File: src/rtl/seg_scan_pkg.sv
// Shared types and segment patterns for the multiplexed 7-segment scan controller.
package seg_scan_pkg;

    typedef enum logic {BLANK = 1'b0, SHOW = 1'b1} scan_state_t;

    // {g,f,e,d,c,b,a}, 1 = segment lit
    localparam logic [6:0] SEG_LUT [0:9] = '{
        7'h3F, 7'h06, 7'h5B, 7'h4F, 7'h66,
        7'h6D, 7'h7D, 7'h07, 7'h7F, 7'h6F
    };
    localparam logic [6:0] SEG_DASH = 7'h40;
    localparam logic [6:0] SEG_OFF  = 7'h00;

endpackage

File: src/rtl/bcd_to_seg7.sv
// Combinational BCD nibble to 7-segment decoder; non-BCD codes show a dash.
module bcd_to_seg7
    import seg_scan_pkg::*;
(
    input  logic [3:0] bcd_i,
    output logic [6:0] seg_o
);

    always_comb begin
        seg_o = SEG_DASH;
        for (int unsigned k = 0; k < 10; k++) begin
            if (bcd_i == 4'(k)) seg_o = SEG_LUT[k];
        end
    end

endmodule

File: src/rtl/seg_scan_ctrl.sv
// N-digit multiplexed 7-segment scanner with dead-time blanking, frame-coherent
// value commit by load/ack, and optional leading-zero suppression.
module seg_scan_ctrl
    import seg_scan_pkg::*;
#(
    parameter int unsigned N_DIGITS     = 2,
    parameter int unsigned CLK_HZ       = 50_000_000,
    parameter int unsigned SCAN_HZ      = 1_000,
    parameter int unsigned BLANK_CYCLES = 500
) (
    input  logic                  clk_in,
    input  logic                  rst,
    input  logic [4*N_DIGITS-1:0] value_in,
    input  logic                  load,
    output logic                  load_ack,
    input  logic                  lz_blank_en,
    output logic [6:0]            seg_out,
    output logic [N_DIGITS-1:0]   dig_sel,
    output logic                  frame_start
);

    localparam int unsigned DIV = CLK_HZ / SCAN_HZ;
    localparam int unsigned TW  = (DIV > 1) ? $clog2(DIV) : 1;
    localparam int unsigned IW  = (N_DIGITS > 1) ? $clog2(N_DIGITS) : 1;

    localparam logic [TW-1:0] TICK_LAST = TW'(DIV - 1);
    localparam logic [TW-1:0] SHOW_LAST = TW'(DIV - BLANK_CYCLES - 1);
    localparam logic [IW-1:0] IDX_LAST  = IW'(N_DIGITS - 1);

    if (BLANK_CYCLES < 1 || BLANK_CYCLES >= DIV) begin : g_bad_blank
        $error("seg_scan_ctrl: BLANK_CYCLES must be in 1..DIV-1");
    end
    if (N_DIGITS < 1 || N_DIGITS > 8) begin : g_bad_digits
        $error("seg_scan_ctrl: N_DIGITS must be in 1..8");
    end

    scan_state_t           state_q, state_d;
    logic [TW-1:0]         tick_q, tick_d;
    logic [IW-1:0]         idx_q, idx_d;
    logic [4*N_DIGITS-1:0] pend_q, pend_d;
    logic [4*N_DIGITS-1:0] shadow_q, shadow_d;
    logic                  full_q, full_d;

    logic [6:0]            seg_q, seg_d;
    logic [N_DIGITS-1:0]   dig_q, dig_d;
    logic                  ack_q, fs_q;

    logic                  slot_end, boundary;
    logic [3:0]            cur_digit;
    logic [6:0]            dec_seg;
    logic [N_DIGITS-1:0]   lz_mask;
    logic                  zero_above, lz_hit;

    // BLANK with tick 0 only occurs straight out of reset: that is the 1-tick lead-in.
    always_comb begin
        slot_end = (state_q == BLANK) && ((tick_q == TICK_LAST) || (tick_q == '0));
        boundary = slot_end && (idx_q == IDX_LAST);

        tick_d  = slot_end ? '0 : tick_q + 1'b1;
        state_d = state_q;
        idx_d   = idx_q;
        if (slot_end) begin
            state_d = SHOW;
            idx_d   = (idx_q == IDX_LAST) ? '0 : idx_q + 1'b1;
        end else if (state_q == SHOW && tick_q == SHOW_LAST) begin
            state_d = BLANK;
        end

        // Commit uses the older pending; a load in the same cycle refills it.
        shadow_d = shadow_q;
        pend_d   = pend_q;
        full_d   = full_q;
        if (boundary && full_q) begin
            shadow_d = pend_q;
            full_d   = 1'b0;
        end
        if (load) begin
            pend_d = value_in;
            full_d = 1'b1;
        end
    end

    always_comb begin
        cur_digit  = '0;
        lz_hit     = 1'b0;
        dig_d      = '0;
        lz_mask    = '0;
        zero_above = 1'b1;
        for (int unsigned j = 0; j < N_DIGITS - 1; j++) begin
            zero_above = zero_above && (shadow_d[4*(N_DIGITS-1-j) +: 4] == 4'h0);
            lz_mask[N_DIGITS-1-j] = lz_blank_en && zero_above;
        end
        for (int unsigned k = 0; k < N_DIGITS; k++) begin
            if (idx_d == IW'(k)) begin
                cur_digit = shadow_d[4*k +: 4];
                lz_hit    = lz_mask[k];
            end
            dig_d[k] = (state_d == SHOW) && (idx_d == IW'(k));
        end
        seg_d = (state_d == SHOW && !lz_hit) ? dec_seg : SEG_OFF;
    end

    bcd_to_seg7 u_dec (
        .bcd_i (cur_digit),
        .seg_o (dec_seg)
    );

    always_ff @(posedge clk_in or posedge rst) begin
        if (rst) begin
            state_q  <= BLANK;
            tick_q   <= '0;
            idx_q    <= IDX_LAST;
            pend_q   <= '0;
            shadow_q <= '0;
            full_q   <= 1'b0;
            seg_q    <= SEG_OFF;
            dig_q    <= '0;
            ack_q    <= 1'b0;
            fs_q     <= 1'b0;
        end else begin
            state_q  <= state_d;
            tick_q   <= tick_d;
            idx_q    <= idx_d;
            pend_q   <= pend_d;
            shadow_q <= shadow_d;
            full_q   <= full_d;
            seg_q    <= seg_d;
            dig_q    <= dig_d;
            ack_q    <= boundary && full_q;
            fs_q     <= boundary;
        end
    end

    assign seg_out     = seg_q;
    assign dig_sel     = dig_q;
    assign load_ack    = ack_q;
    assign frame_start = fs_q;

endmodule
File: config.mk
export PLATFORM = asap7
export DESIGN_NAME = seg_scan_ctrl
export DESIGN_NICKNAME = d
export VERILOG_FILES = /design/src/rtl/seg_scan_pkg.sv /design/src/rtl/bcd_to_seg7.sv /design/src/rtl/seg_scan_ctrl.sv
export SDC_FILE = /design/constraint.sdc
export NUM_CORES = 1
export LEC_CHECK = 0
export BUFFER_PORTS_ARGS = -buffer_cell BUFx3_ASAP7_75t_R
export CAP_MARGIN = 40
export CORE_AREA = 1 1 12.1 12.3
export CORNER = BC
export CTS_BUF_LIST = BUFx16f_ASAP7_75t_R
export CTS_CLUSTER_DIAMETER = 8
export CTS_CLUSTER_SIZE = 25
export DETAILED_ROUTE_END_ITERATION = 8
export DIE_AREA = 0 0 13.1 13.3
export PLACE_DENSITY_LB_ADDON = 0.05
export SLEW_MARGIN = 20
export SYNTH_ARGS = -nofsm -noshare
export SYNTH_HDL_FRONTEND = slang
export SYNTH_SLANG_ARGS = --single-unit
File: constraint.sdc
# times in ps, capacitances in fF
create_clock -name clk_in -period 370 [get_ports clk_in]
set_input_delay 74 -clock clk_in [delete_from_list [all_inputs] [get_ports clk_in]]
set_output_delay 74 -clock clk_in [all_outputs]
set_load 0.5 [all_outputs]
---- After elaboration in Yosys (flattened, before gate mapping) ----
Cells that the tools add are included.
cells by class
  add/subtract/negate cells ............... 2
  equal/unequal tests ..................... 11
  mux-type cells .......................... 21
  bitwise operators ....................... 2
  reductions and logical operators ........ 14
operators by type and width
  cell                                                 count
  2-to-1 mux 7 bit                                     11
  equality test 16 bit, second input constant          2
  adder 16 x 1 -> 16 bit, second input constant        1
  equality test 4 x 3 -> 1 bit, second input constant  4
  logical NOT 16 bit                                   1
  2-to-1 mux 16 bit                                    1
  equality test 4 x 2 -> 1 bit, second input constant  2
  equality test 4 bit, second input constant           2
  logical AND 1 bit                                    8
  logical NOT 4 bit                                    2
  2-to-1 mux 8 bit                                     1
  2-to-1 mux 1 bit                                     7
  equality test 4 x 1 -> 1 bit, second input constant  1
  2-to-1 mux 4 bit                                     1
  inverter 1 bit                                       2
  nonzero test 2 bit                                   1
  adder 1 bit, second input constant                   1
  logical NOT 1 bit                                    1
  logical OR 1 bit                                     1
storage, ports and cells
  register bits after elaboration ......... 46
  input port bits ......................... 12
  logic and storage cells ................. 60

---- Depth between registers and ports, before layout ----
Gate-level depths: netlist of the first run.
  depth in word-level cells ............... 19
  mapped depth ............................ 11
  mapped depth without buffers ............ 9

---- Cells and area by module ----
Synthesis of the first run repeated with hierarchy kept, for this count alone.
unflattened totals
  cell total of the unflattened synthesis .. 218
  area total of the unflattened synthesis .. 33.724 µm²
modules (own cells, without submodules)
  module         instances  cells an instance  area an instance (µm²)
  seg_scan_ctrl  1          195                31.697
  bcd_to_seg7    1          23                 2.027

---- Worst setup path before layout of the first run ----
Ideal clock, no wire load.
  kind .................................... flip-flop to flip-flop
  start point ............................. register tick_q[1]
  end point ............................... register seg_q[3] (netlist: seg_out[3])
  data arrival time ....................... 289.1 ps
  path slack .............................. 75.0 ps
  stages on the path, launching flop included .. 11
  buffers on the path ..................... 2
  clock period less this slack ............ 295.0 ps
  path through ............................ DFFASRHQNx1 -> OR4x1 -> OR4x1 -> AO21x1 -> BUFx3 -> OR3x1 -> BUFx6f -> OA22x2 -> OA211x2 -> OA21x2 -> OA211x2
between the ends
  cells in the longest elaborated chain, start to end .. 19
  elaborated cells between the ends (all ways) .. 39
ends and longest elaborated chain
  element                                                     line                  text
  start: declaration                                          seg_scan_ctrl.sv:38   logic [TW-1:0] tick_q, tick_d;
  start signal: assignment                                    seg_scan_ctrl.sv:122  tick_q <= tick_d;
  equality test 16 bit or logical NOT 16 bit (tied branches)  seg_scan_ctrl.sv:56   slot_end = (state_q == BLANK) && ((tick_q == TICK_LAST) || (tick_q == '0));
  logical OR 1 bit                                            seg_scan_ctrl.sv:56
  logical AND 1 bit                                           seg_scan_ctrl.sv:56
  logical AND 1 bit                                           seg_scan_ctrl.sv:57   boundary = slot_end && (idx_q == IDX_LAST);
  logical AND 1 bit                                           seg_scan_ctrl.sv:73   if (boundary && full_q) begin
  2-to-1 mux 8 bit                                            seg_scan_ctrl.sv:73
  2-to-1 mux 4 bit                                            seg_scan_ctrl.sv:94   if (idx_d == IW'(k)) begin
  logical NOT 4 bit                                           bcd_to_seg7.sv:12     if (bcd_i == 4'(k)) seg_o = SEG_LUT[k];
  2-to-1 mux 7 bit (10 in a row)                              bcd_to_seg7.sv:12
  2-to-1 mux 7 bit (*)                                        seg_scan_ctrl.sv:100  seg_d = (state_d == SHOW && !lz_hit) ? dec_seg : SEG_OFF;
  net seg_d[3]                                                seg_scan_ctrl.sv:44   logic [6:0] seg_q, seg_d;
  end signal: assignment                                      seg_scan_ctrl.sv:127  seg_q <= seg_d;
  end: declaration                                            seg_scan_ctrl.sv:44
Mark *: on every way through the listed nets, which the timed path passes. The rest lies on a longest branch.
A chain may end at the register's enable or synchronous reset.

---- Worst setup path in the final report of the first run ----
  start point ............................. register tick_q[0]
  end point ............................... register seg_q[3] (netlist: seg_out[3])
Same word-level chain as after synthesis.

==> results of run 1 <==
==> final timing paths <==
| check | startpoint | endpoint | depth (start not counted) |
|---|---|---|---|
| worst max-delay path | tick_q[0] | seg_out[3] | 9 |
| worst min-delay path | shadow_q[5] | shadow_q[5] | 1 |
| worst max register to register | tick_q[0] | seg_out[3] | 9 |
| worst min register to register | shadow_q[5] | shadow_q[5] | 1 |
| max in group asynchronous | rst | shadow_q[1] | 3 |
| min in group asynchronous | rst | dig_sel[1] | 2 |
==> sequential cells by signal, summed over array words and instances, names as in the netlist, 2 cells and up <==
| register | flops |
|---|---|
| tick_q | 16 |
| pend_q | 8 |
| shadow_q | 8 |
| seg_out | 7 |
| dig_sel | 2 |
==> power by group through the flow <==
| stage | Sequential (mW) | Combinational [mW] | Clock, mW |
|---|---|---|---|
| floorplan | 0.136 | 0.0172 | 0 |
| global placement | 0.136 | 0.0244 | 0 |
| detailed placement | 0.136 | 0.0246 | 0 |
| CTS | 0.134 | 0.0246 | 0.199 |
| global route | 0.134 | 0.0262 | 0.205 |
| finish | 0.134 | 0.0243 | 0.196 |
==> stage by stage <==
| stage | power (mW) | worst slack (ps) | hold WS [ps] | instances | instance area, um2 |
|---|---|---|---|---|---|
| floorplan | 0.153 | 75.0 | 40.3 | 275 | 37.7 |
| global placement | 0.160 | 62.4 | 42.8 | 374 | 41.5 |
| detailed placement | 0.161 | 60.6 | 43.8 | 374 | 41.5 |
| CTS | 0.358 | 58.8 | 44.1 | 380 | 43.2 |
| global route | 0.365 | 49.1 | 45.0 | 380 | 43.2 |
| finish | 0.354 | 59.4 | 43.5 | 380 | 43.2 |
==> layout make-up <==
| cell class | count | area, um2 | share of cell area (%) |
|---|---|---|---|
| inverter | 21 | 0.933 | 2.16 |
| clock buffer | 5 | 1.60 | 3.71 |
| multi-input combinational | 152 | 16.4 | 38.0 |
| tap | 82 | 2.39 | 5.53 |
| tie | 46 | 2.01 | 4.66 |
| timing repair buffer | 27 | 2.36 | 5.47 |
| sequential | 46 | 17.4 | 40.4 |
| clock inverter | 1 | 0.0583 | 0.135 |
==> kinds of logic after synthesis <==
| logic type | after synthesis |
|---|---|
| AND/OR/NAND/NOR | 87 |
| XOR/XNOR | 10 |
| flip-flops | 46 |
| AO/OA/AOI/OAI | 55 |
| other | 1 |
| buffers and inverters | 31 |
==> per-layer routing <==
metal	vias up	share of wire, %	track usage (%)
M1	872	-	-
M2	1242	44	11.8
M3	67	47	9.05
M4	15	5.7	1.70
M5	0	2.6	1.66
M6	0	0	0
M7	-	0	0
==> worst max-delay path, stage by stage (launching register included) <==
cell and delay, ps:
DFFASRHQNx1 58, OR4x1 40, OR4x1 31, AO21x1 20, BUFx3 25, XNOR2x2 26
OA22x2 24, OA211x2 33, OA21x2 20, OA211x2 26
==> cell usage in the layout, fill, tap and decap left out, drive strengths merged, types with 2 or more instances in the layout <==
master     instances
NAND3              2
AOI221             3
XOR2               7
OR3               13
XNOR2              3
AO21               4
TIEHI             46
OR4                4
BUF               32
OA211              3
OA21              19
AOI21             10
INV               22
NOR2               7
OR2                4
OR5                3
AOI211             6
OAI21              7
AND4               2
DFFASRHQN         46
AND2              17
AND3              14
NAND2             20
==> results.yml, run 1 <==
cts:
  clockBufferDepth: 2
  clock_sinks: 46
  cts_tree: "done"
  clockRootBuffer: "BUFx16f"
  post_cts_resized: 0
  clkTransAtPathRegs_ps: 11
  postCtsHoldBufs: 0
  cts_made_buffers: 5
  cts_setup_buffers: 0
  clk_latency_ps: 34
  cts_max_level: 2
worst_hold_path:
  hp-class: "register to register"
sta:
  fmax_mhz: 3220
  relSlewSlack_pct: 51.0
  finClkSkew_ps: 2.99
  slew_viol_final: 0
  setup_tns_ps: 0
  worst_slew_pin_slew_ps: 157
  period_needed_ps: 311
  hold_viol: 0
  setup_viol: 0
  rsz0062_at_grt: "no"
  finalCritPeriodShare_pct: 83.9
cells_and_area:
  fill_cells: 607
  utilization_pct: 35.3
  antenna_cells: 0
  nets: 311
  area_delta_synth_final_pct: 21.0
  drive_above_1_share_pct: 29.9
place:
  gp_congestion: 0.526
  dp_hpwl_um: 474
  io_buffers: 22
setup_path:
  r2r_setup_slack_ps: 59
  worstPathRequired_ps: 398
  cp.arrival_ps: 338
  cp_max_fo: 14
  crit_type: "register to register"
  startpoint_type: "register"
  endpoint_kind: "register"
route:
  detail_route.vias_per_cell: 5.78
  drc: 0
  wl_per_cell_um: 1.70
  drt_iter0_markers: 66
  wl_m2_um: 287
  m4_length_um: 37
  ant_nets: 0
  vias: 2196
  first_pass_iters: 3
  wl_um: 645
  routed-wl-m3_um: 303
synth:
  synthTopCellsByArea: "DFFASRHQNx1 (49%), OA21x2 (5.4%), NAND2x1 (4.9%)"
  synth_cell_types: 30
  yosysSeqAreaShare_pct: 48.8
  synth_xor_area_share_pct: 4.49
  async_reset_ff_share_pct: 100
  syn_area_um2: 35.7
  synth_simple_gate_area_share_pct: 22.4
  synth-seq-cells: 46
  synth_comb_area_leader: "simple AND/OR/NAND/NOR gates"
  syn_area_per_cell_um2: 0.155
  yosysWarnings: 1
  synth_top_area_share_pct: 48.8
  synth_most_common_cell: "DFFASRHQNx1"
  yosysTopAreaCell: "DFFASRHQNx1"
  netlist_instances: 230
  netlist_top_cells_count: "DFFASRHQNx1 (46), INVx1 (20), NAND2x1 (20)"
  synthFlopType: "DFFASRHQNx1"
  synth_compound_area_share_pct: 19.0
  synth_fa_ha_area_share_pct: 0
flow_run:
  cap_violations: 0
power:
  internal_power_uw: 265
  comb_power_share_pct: 6.9
  powerDensity_nw_per_um2: 8190
  power.switching_uw: 88.8
  leakagePower_nw: 21.9
  swShare_pct: 25.1
  max-vdd-ir-drop_v: 0.00311
  power_frac_seq_pct: 37.8
  p_clk_share_pct: 55.3
die:
  placeableCoreArea_um2: 123
  boundaryPins: 23
  initial_utilization_pct: 29.1
  die_width_um: 13.1
  rows: 41
  dieArea_um2: 174
  dieHeight_um: 13.3
outcome:
  status: "completed"
global_routing:
  grt_pass1_vias: 2115
  grt-ovfl-total: 0
  grt_pass1_wl_mm: 1.08
  track_usage_pct: 4.89
  grt_max_degree: 25
Power figures use the tool's default switching activity.
==> inputs of run 2 (changes only) <==
==> constraint.sdc (replaced) <==
# times in ps, capacitances in fF
create_clock -name clk_in -period 255 [get_ports clk_in]
set_input_delay 51 -clock clk_in [delete_from_list [all_inputs] [get_ports clk_in]]
set_output_delay 51 -clock clk_in [all_outputs]
set_load 0.5 [all_outputs]
==> results.yml, run 2 (synthesis gave the netlist of run 1 again) <==
cells_and_area:
  area_delta_synth_final_pct: 32.7
  regMostFlops: "tick_q"
  fill_cells: 637
  top_regs: "tick_q x16, pend_q x8, shadow_q x8"
  fin_area_um2: 47.4
  nets: 355
  drive_above_1_share_pct: 39.4
  final_common_cell: "BUFx3"
  largest_reg_flops: 16
  antenna_cells: 0
  layout_common_cells: "BUFx3 (66), DFFASRHQNx1 (46), TIEHIx1 (46)"
  fin_cells: 425
sta:
  hold_viol: 0
  relSlewSlack_pct: 65.4
  fmax_mhz: 3820
  fin_ws_ps: -6.89
  period_needed_ps: 262
  setup_viol: 4
  worst_slew_pin_slew_ps: 111
  finClkSkew_ps: 2.66
  finalCritPeriodShare_pct: 103
  slew_viol_final: 0
  rsz0062_at_grt: "yes"
place:
  io_buffers: 22
  dp_hpwl_um: 501
  gp_congestion: 0.529
  dp_cells: 411
  dpl_cell_area_um2: 44.8
global_routing:
  grt_max_degree: 47
  track_usage_pct: 4.97
  grt_pass1_vias: 2217
  grt-ovfl-total: 0
  grt_pass1_wl_mm: 1.09
setup_path:
  startpoint_type: "register"
  r2r_setup_slack_ps: -7
  crit_type: "register to register"
  cp_max_fo: 4
  worstPathRequired_ps: 283
  cp.arrival_ps: 290
  rr_worst_depth: 8
  endpoint_kind: "register"
  r2r_start: "tick_q[6]"
  timing.rr.end: "seg_out[3]"
  cp-startpoint: "tick_q[6]"
  cp-endpoint: "seg_out[3]"
route:
  wl_per_cell_um: 1.58
  wl_um: 673
  ant_nets: 0
  vias: 2393
  detail_route.vias_per_cell: 5.63
  drt_iter0_markers: 28
  drc: 0
  first_pass_iters: 2
cts:
  cts_tree: "done"
  cts_made_buffers: 5
  clock_sinks: 46
  clk_latency_ps: 33
  postCtsHoldBufs: 0
  clkTransAtPathRegs_ps: 11
  clockBufferDepth: 2
  cts_max_level: 2
  clockRootBuffer: "BUFx16f"
worst_hold_path:
  hp-class: "input port to register"
flow_run:
  cap_violations: 0
die:
  rows: 41
  placeableCoreArea_um2: 123
  die_width_um: 13.1
  dieHeight_um: 13.3
  initial_utilization_pct: 29.1
  boundaryPins: 23
  dieArea_um2: 174
power:
  powerDensity_nw_per_um2: 10900
  leakagePower_nw: 28.6
  max-vdd-ir-drop_v: 0.00422
outcome:
  violations: "negative setup slack"
  status: "finished, violations left"
-- run 2: changes by cell type in the layout (fill, tap and decap cells not counted), sizes merged --
cell / delta
INV: +1
BUF: +44
-- run 2: layout make-up --
type,instances,area (um2),share of cell area (%)
clock buffer,5,1.60,3.39
clock inverter,2,0.117,0.246
inverter,21,0.948,2.00
multi-input combinational,152,16.4,34.7
sequential,46,17.4,36.8
tap,82,2.39,5.05
tie,46,2.01,4.25
timing repair buffer,71,6.44,13.6
-- run 2: timing repair --
action,CTS,global route
setup buffers,3,4
setup endpoints to repair,8,8
resized for setup,2,4
pin swaps,6,7
-- run 2: where the power goes --
part / total [mW] / internal (mW) / switching, mW
sequential: 0.194 / 0.189 / 0.00474
combinational: 0.0361 / 0.0163 / 0.0198
clock: 0.287 / 0.181 / 0.106
-- run 2: how the worst min path moves through the flow --
stage,start,end,slack [ps],cells after the start
CTS,value_in[6],pend_q[6],30,2
detailed placement,shadow_q[5],shadow_q[5],44,1
finish,value_in[4],pend_q[4],30,2
floorplan,shadow_q[5],shadow_q[5],40,1
global route,value_in[6],pend_q[6],30,2
global placement,shadow_q[0],shadow_q[0],43,1
-- run 2: metal layers --
metal | vias up | wire, um | GRT usage, %
M1 | 961 | - | -
M3 | 64 | 313 | 9.01
M2 | 1354 | 304 | 12.1
M5 | 0 | 17 | 1.73
M4 | 14 | 37 | 1.75
M7 | - | 0 | 0
M6 | 0 | 0 | 0
-- run 2: critical path: stages, from the launching register on --
cell and delay, ps:
DFFASRHQNx1 42, OR4x1 32, OR4x1 31, AO21x2 24, OR3x1 27, OA22x2 22
OA211x2 31, OA21x2 21, OA211x2 26
-- run 2: through the flow --
step                      worst slack [ps]  TNS, ps  hold slack, ps  utilization, %  total power [mW]
after floorplan                      -34.6     -180            40.3               -             0.222
after global placement               -10.3    -47.2            43.3            36.6             0.233
after detailed placement             -7.95    -29.3            43.8            36.6             0.233
after CTS                            -5.89    -17.6            30.2            38.3             0.523
after global routing                 -13.7    -69.0            29.9            38.7             0.535
final                                -6.89    -17.9            30.3            38.7             0.517
==> inputs of run 3 (changes only) <==
--- a/config.mk
+++ b/config.mk
@@ -7,13 +7,13 @@
 export LEC_CHECK = 0
 export BUFFER_PORTS_ARGS = -buffer_cell BUFx3_ASAP7_75t_R
 export CAP_MARGIN = 40
-export CORE_AREA = 1 1 12.1 12.3
+export CORE_AREA = 1 1 11.6 12.8
 export CORNER = BC
 export CTS_BUF_LIST = BUFx16f_ASAP7_75t_R
 export CTS_CLUSTER_DIAMETER = 8
 export CTS_CLUSTER_SIZE = 25
 export DETAILED_ROUTE_END_ITERATION = 8
-export DIE_AREA = 0 0 13.1 13.3
+export DIE_AREA = 0 0 12.6 13.8
 export PLACE_DENSITY_LB_ADDON = 0.05
 export SLEW_MARGIN = 20
 export SYNTH_ARGS = -nofsm -noshare
==> results.yml, run 3 (synthesis gave the netlist of run 1 again) <==
route:
  drc: 0
  first_pass_iters: 3
  wl_um: 658
  vias: 2358
  wl_per_cell_um: 1.53
  detail_route.vias_per_cell: 5.50
  drt_iter0_markers: 22
  ant_nets: 0
sta:
  setup_viol: 3
  period_needed_ps: 259
  fmax_mhz: 3860
  slew_viol_final: 0
  finClkSkew_ps: 2.17
  relSlewSlack_pct: 65.3
  finalCritPeriodShare_pct: 101
  fin_ws_ps: -3.78
  hold_ws_ps: 31.2
  worst_slew_pin_slew_ps: 111
  rsz0062_at_grt: "yes"
  hold_viol: 0
global_routing:
  grt_pass1_wl_mm: 1.11
  grt-ovfl-total: 0
  grt_pass1_vias: 2280
  track_usage_pct: 4.86
  grt_max_degree: 47
cells_and_area:
  final_common_cell: "BUFx3"
  layout_common_cells: "BUFx3 (68), DFFASRHQNx1 (46), TIEHIx1 (46)"
  area_delta_synth_final_pct: 32.5
  regMostFlops: "tick_q"
  antenna_cells: 0
  nets: 354
  largest_reg_flops: 16
  utilization_pct: 38.7
  multi_input_area_um2: 16.4
  top_regs: "tick_q x16, pend_q x8, shadow_q x8"
  fill_cells: 636
  seq_area_um2: 17.4
  drive_above_1_share_pct: 39.1
place:
  gp_congestion: 0.513
  io_buffers: 22
  dp_hpwl_um: 508
power:
  powerDensity_nw_per_um2: 11100
  max-vdd-ir-drop_v: 0.00536
  leakagePower_nw: 28.3
cts:
  clkTransAtPathRegs_ps: 11
  cts_tree: "done"
  clockBufferDepth: 2
  clockRootBuffer: "BUFx16f"
  clk_latency_ps: 32
  cts_made_buffers: 5
  cts_max_level: 2
  clock_sinks: 46
  postCtsHoldBufs: 0
worst_hold_path:
  hp-class: "input port to register"
  min-delay-start: "value_in[3]"
  min_to: "pend_q[3]"
  min_path_cells: 2
setup_path:
  cp_max_fo: 4
  r2r_start: "tick_q[3]"
  r2r_setup_slack_ps: -4
  timing.rr.end: "seg_out[3]"
  slowest_delay_ps: 42
  endpoint_kind: "register"
  cp_top_family: "compound AO/OA/AOI/OAI gates"
  cp_num_buf_inv: 1
  crit_slowest_cell: "DFFASRHQNx1"
  cp-startpoint: "tick_q[3]"
  crit_type: "register to register"
  crit_chain: "OR4x1 > OR4x1 > AO21x2 > OR3x1 > BUFx3 > AOI21x1 > OA31x2 > OA21x2 > OA211x2"
  rr_worst_depth: 9
  worstPathRequired_ps: 275
  cp.arrival_ps: 279
  path_common_cell: "OR4x1"
  startpoint_type: "register"
outcome:
  violations: "negative setup slack"
  status: "finished, violations left"
die:
  placeableCoreArea_um2: 122
  dieArea_um2: 174
  die_width_um: 12.6
  initial_utilization_pct: 29.2
  boundaryPins: 23
  dieHeight_um: 13.8
  rows: 43
flow_run:
  cap_violations: 0
[run 3: cell count changes in the layout (fill, tap and decap cells not counted), sizes merged]
cell / before / now
INV: 23 / 24
BUF: 76 / 75
[run 3: timing repair]
item | in CTS | in global routing
endpoints found under the hold margin | 0 | 0
resized for setup | 1 | 1
gates cloned | 0 | 0
pin swaps | 8 | 7
setup buffers | 2 | 3
endpoints found under the setup margin | 8 | 8
[run 3: power by group]
group	internal (mW)	leakage, nW	total [mW]	switching (mW)
logic	0.0159	21.5	0.0356	0.0197
clock network	0.184	1.76	0.295	0.111
registers	0.189	5.06	0.194	0.00473
[run 3: worst max-delay path by stage]
stage,endpoint,cells after the start
6_report,seg_out[3],9
4_1_cts,seg_out[3],9
2_1_floorplan,seg_out[3],10
3_5_place_dp,seg_out[0],9
5_1_grt,seg_out[3],9
3_3_place_gp,seg_out[0],9
[run 3: per-layer routing]
metal  GRT usage (%)  wire [um]  up-vias
M1                 -          -      960
M4              1.53         37       14
M5              1.30         13        0
M6                 0          0        0
M7                 0          0        -
M2              11.3        285     1328
M3              9.64        322       56
[run 3: stage by stage]
step | setup TNS, ps | setup WS, ps | instances | cell area, um2 | total power, mW
after floorplan | -180 | -34.6 | 275 | 37.7 | 0.222
after global placement | -17.7 | -6.89 | 416 | 45.0 | 0.233
after detailed placement | -21.2 | -6.90 | 416 | 45.0 | 0.233
after CTS | -17.1 | -7.41 | 426 | 47.0 | 0.531
after global routing | -72.4 | -14.9 | 429 | 47.3 | 0.541
final | -8.41 | -3.78 | 429 | 47.3 | 0.524
[run 3: area by class of cell]
| type | count | area share (%) |
|---|---|---|
| inverters | 21 | 1.97 |
| well taps | 86 | 5.30 |
| tie cells | 46 | 4.25 |
| multi-input cells | 152 | 34.7 |
| clock inverters | 3 | 0.431 |
| flip-flops and latches | 46 | 36.8 |
| repair buffers | 70 | 13.1 |
| clock buffers | 5 | 3.39 |
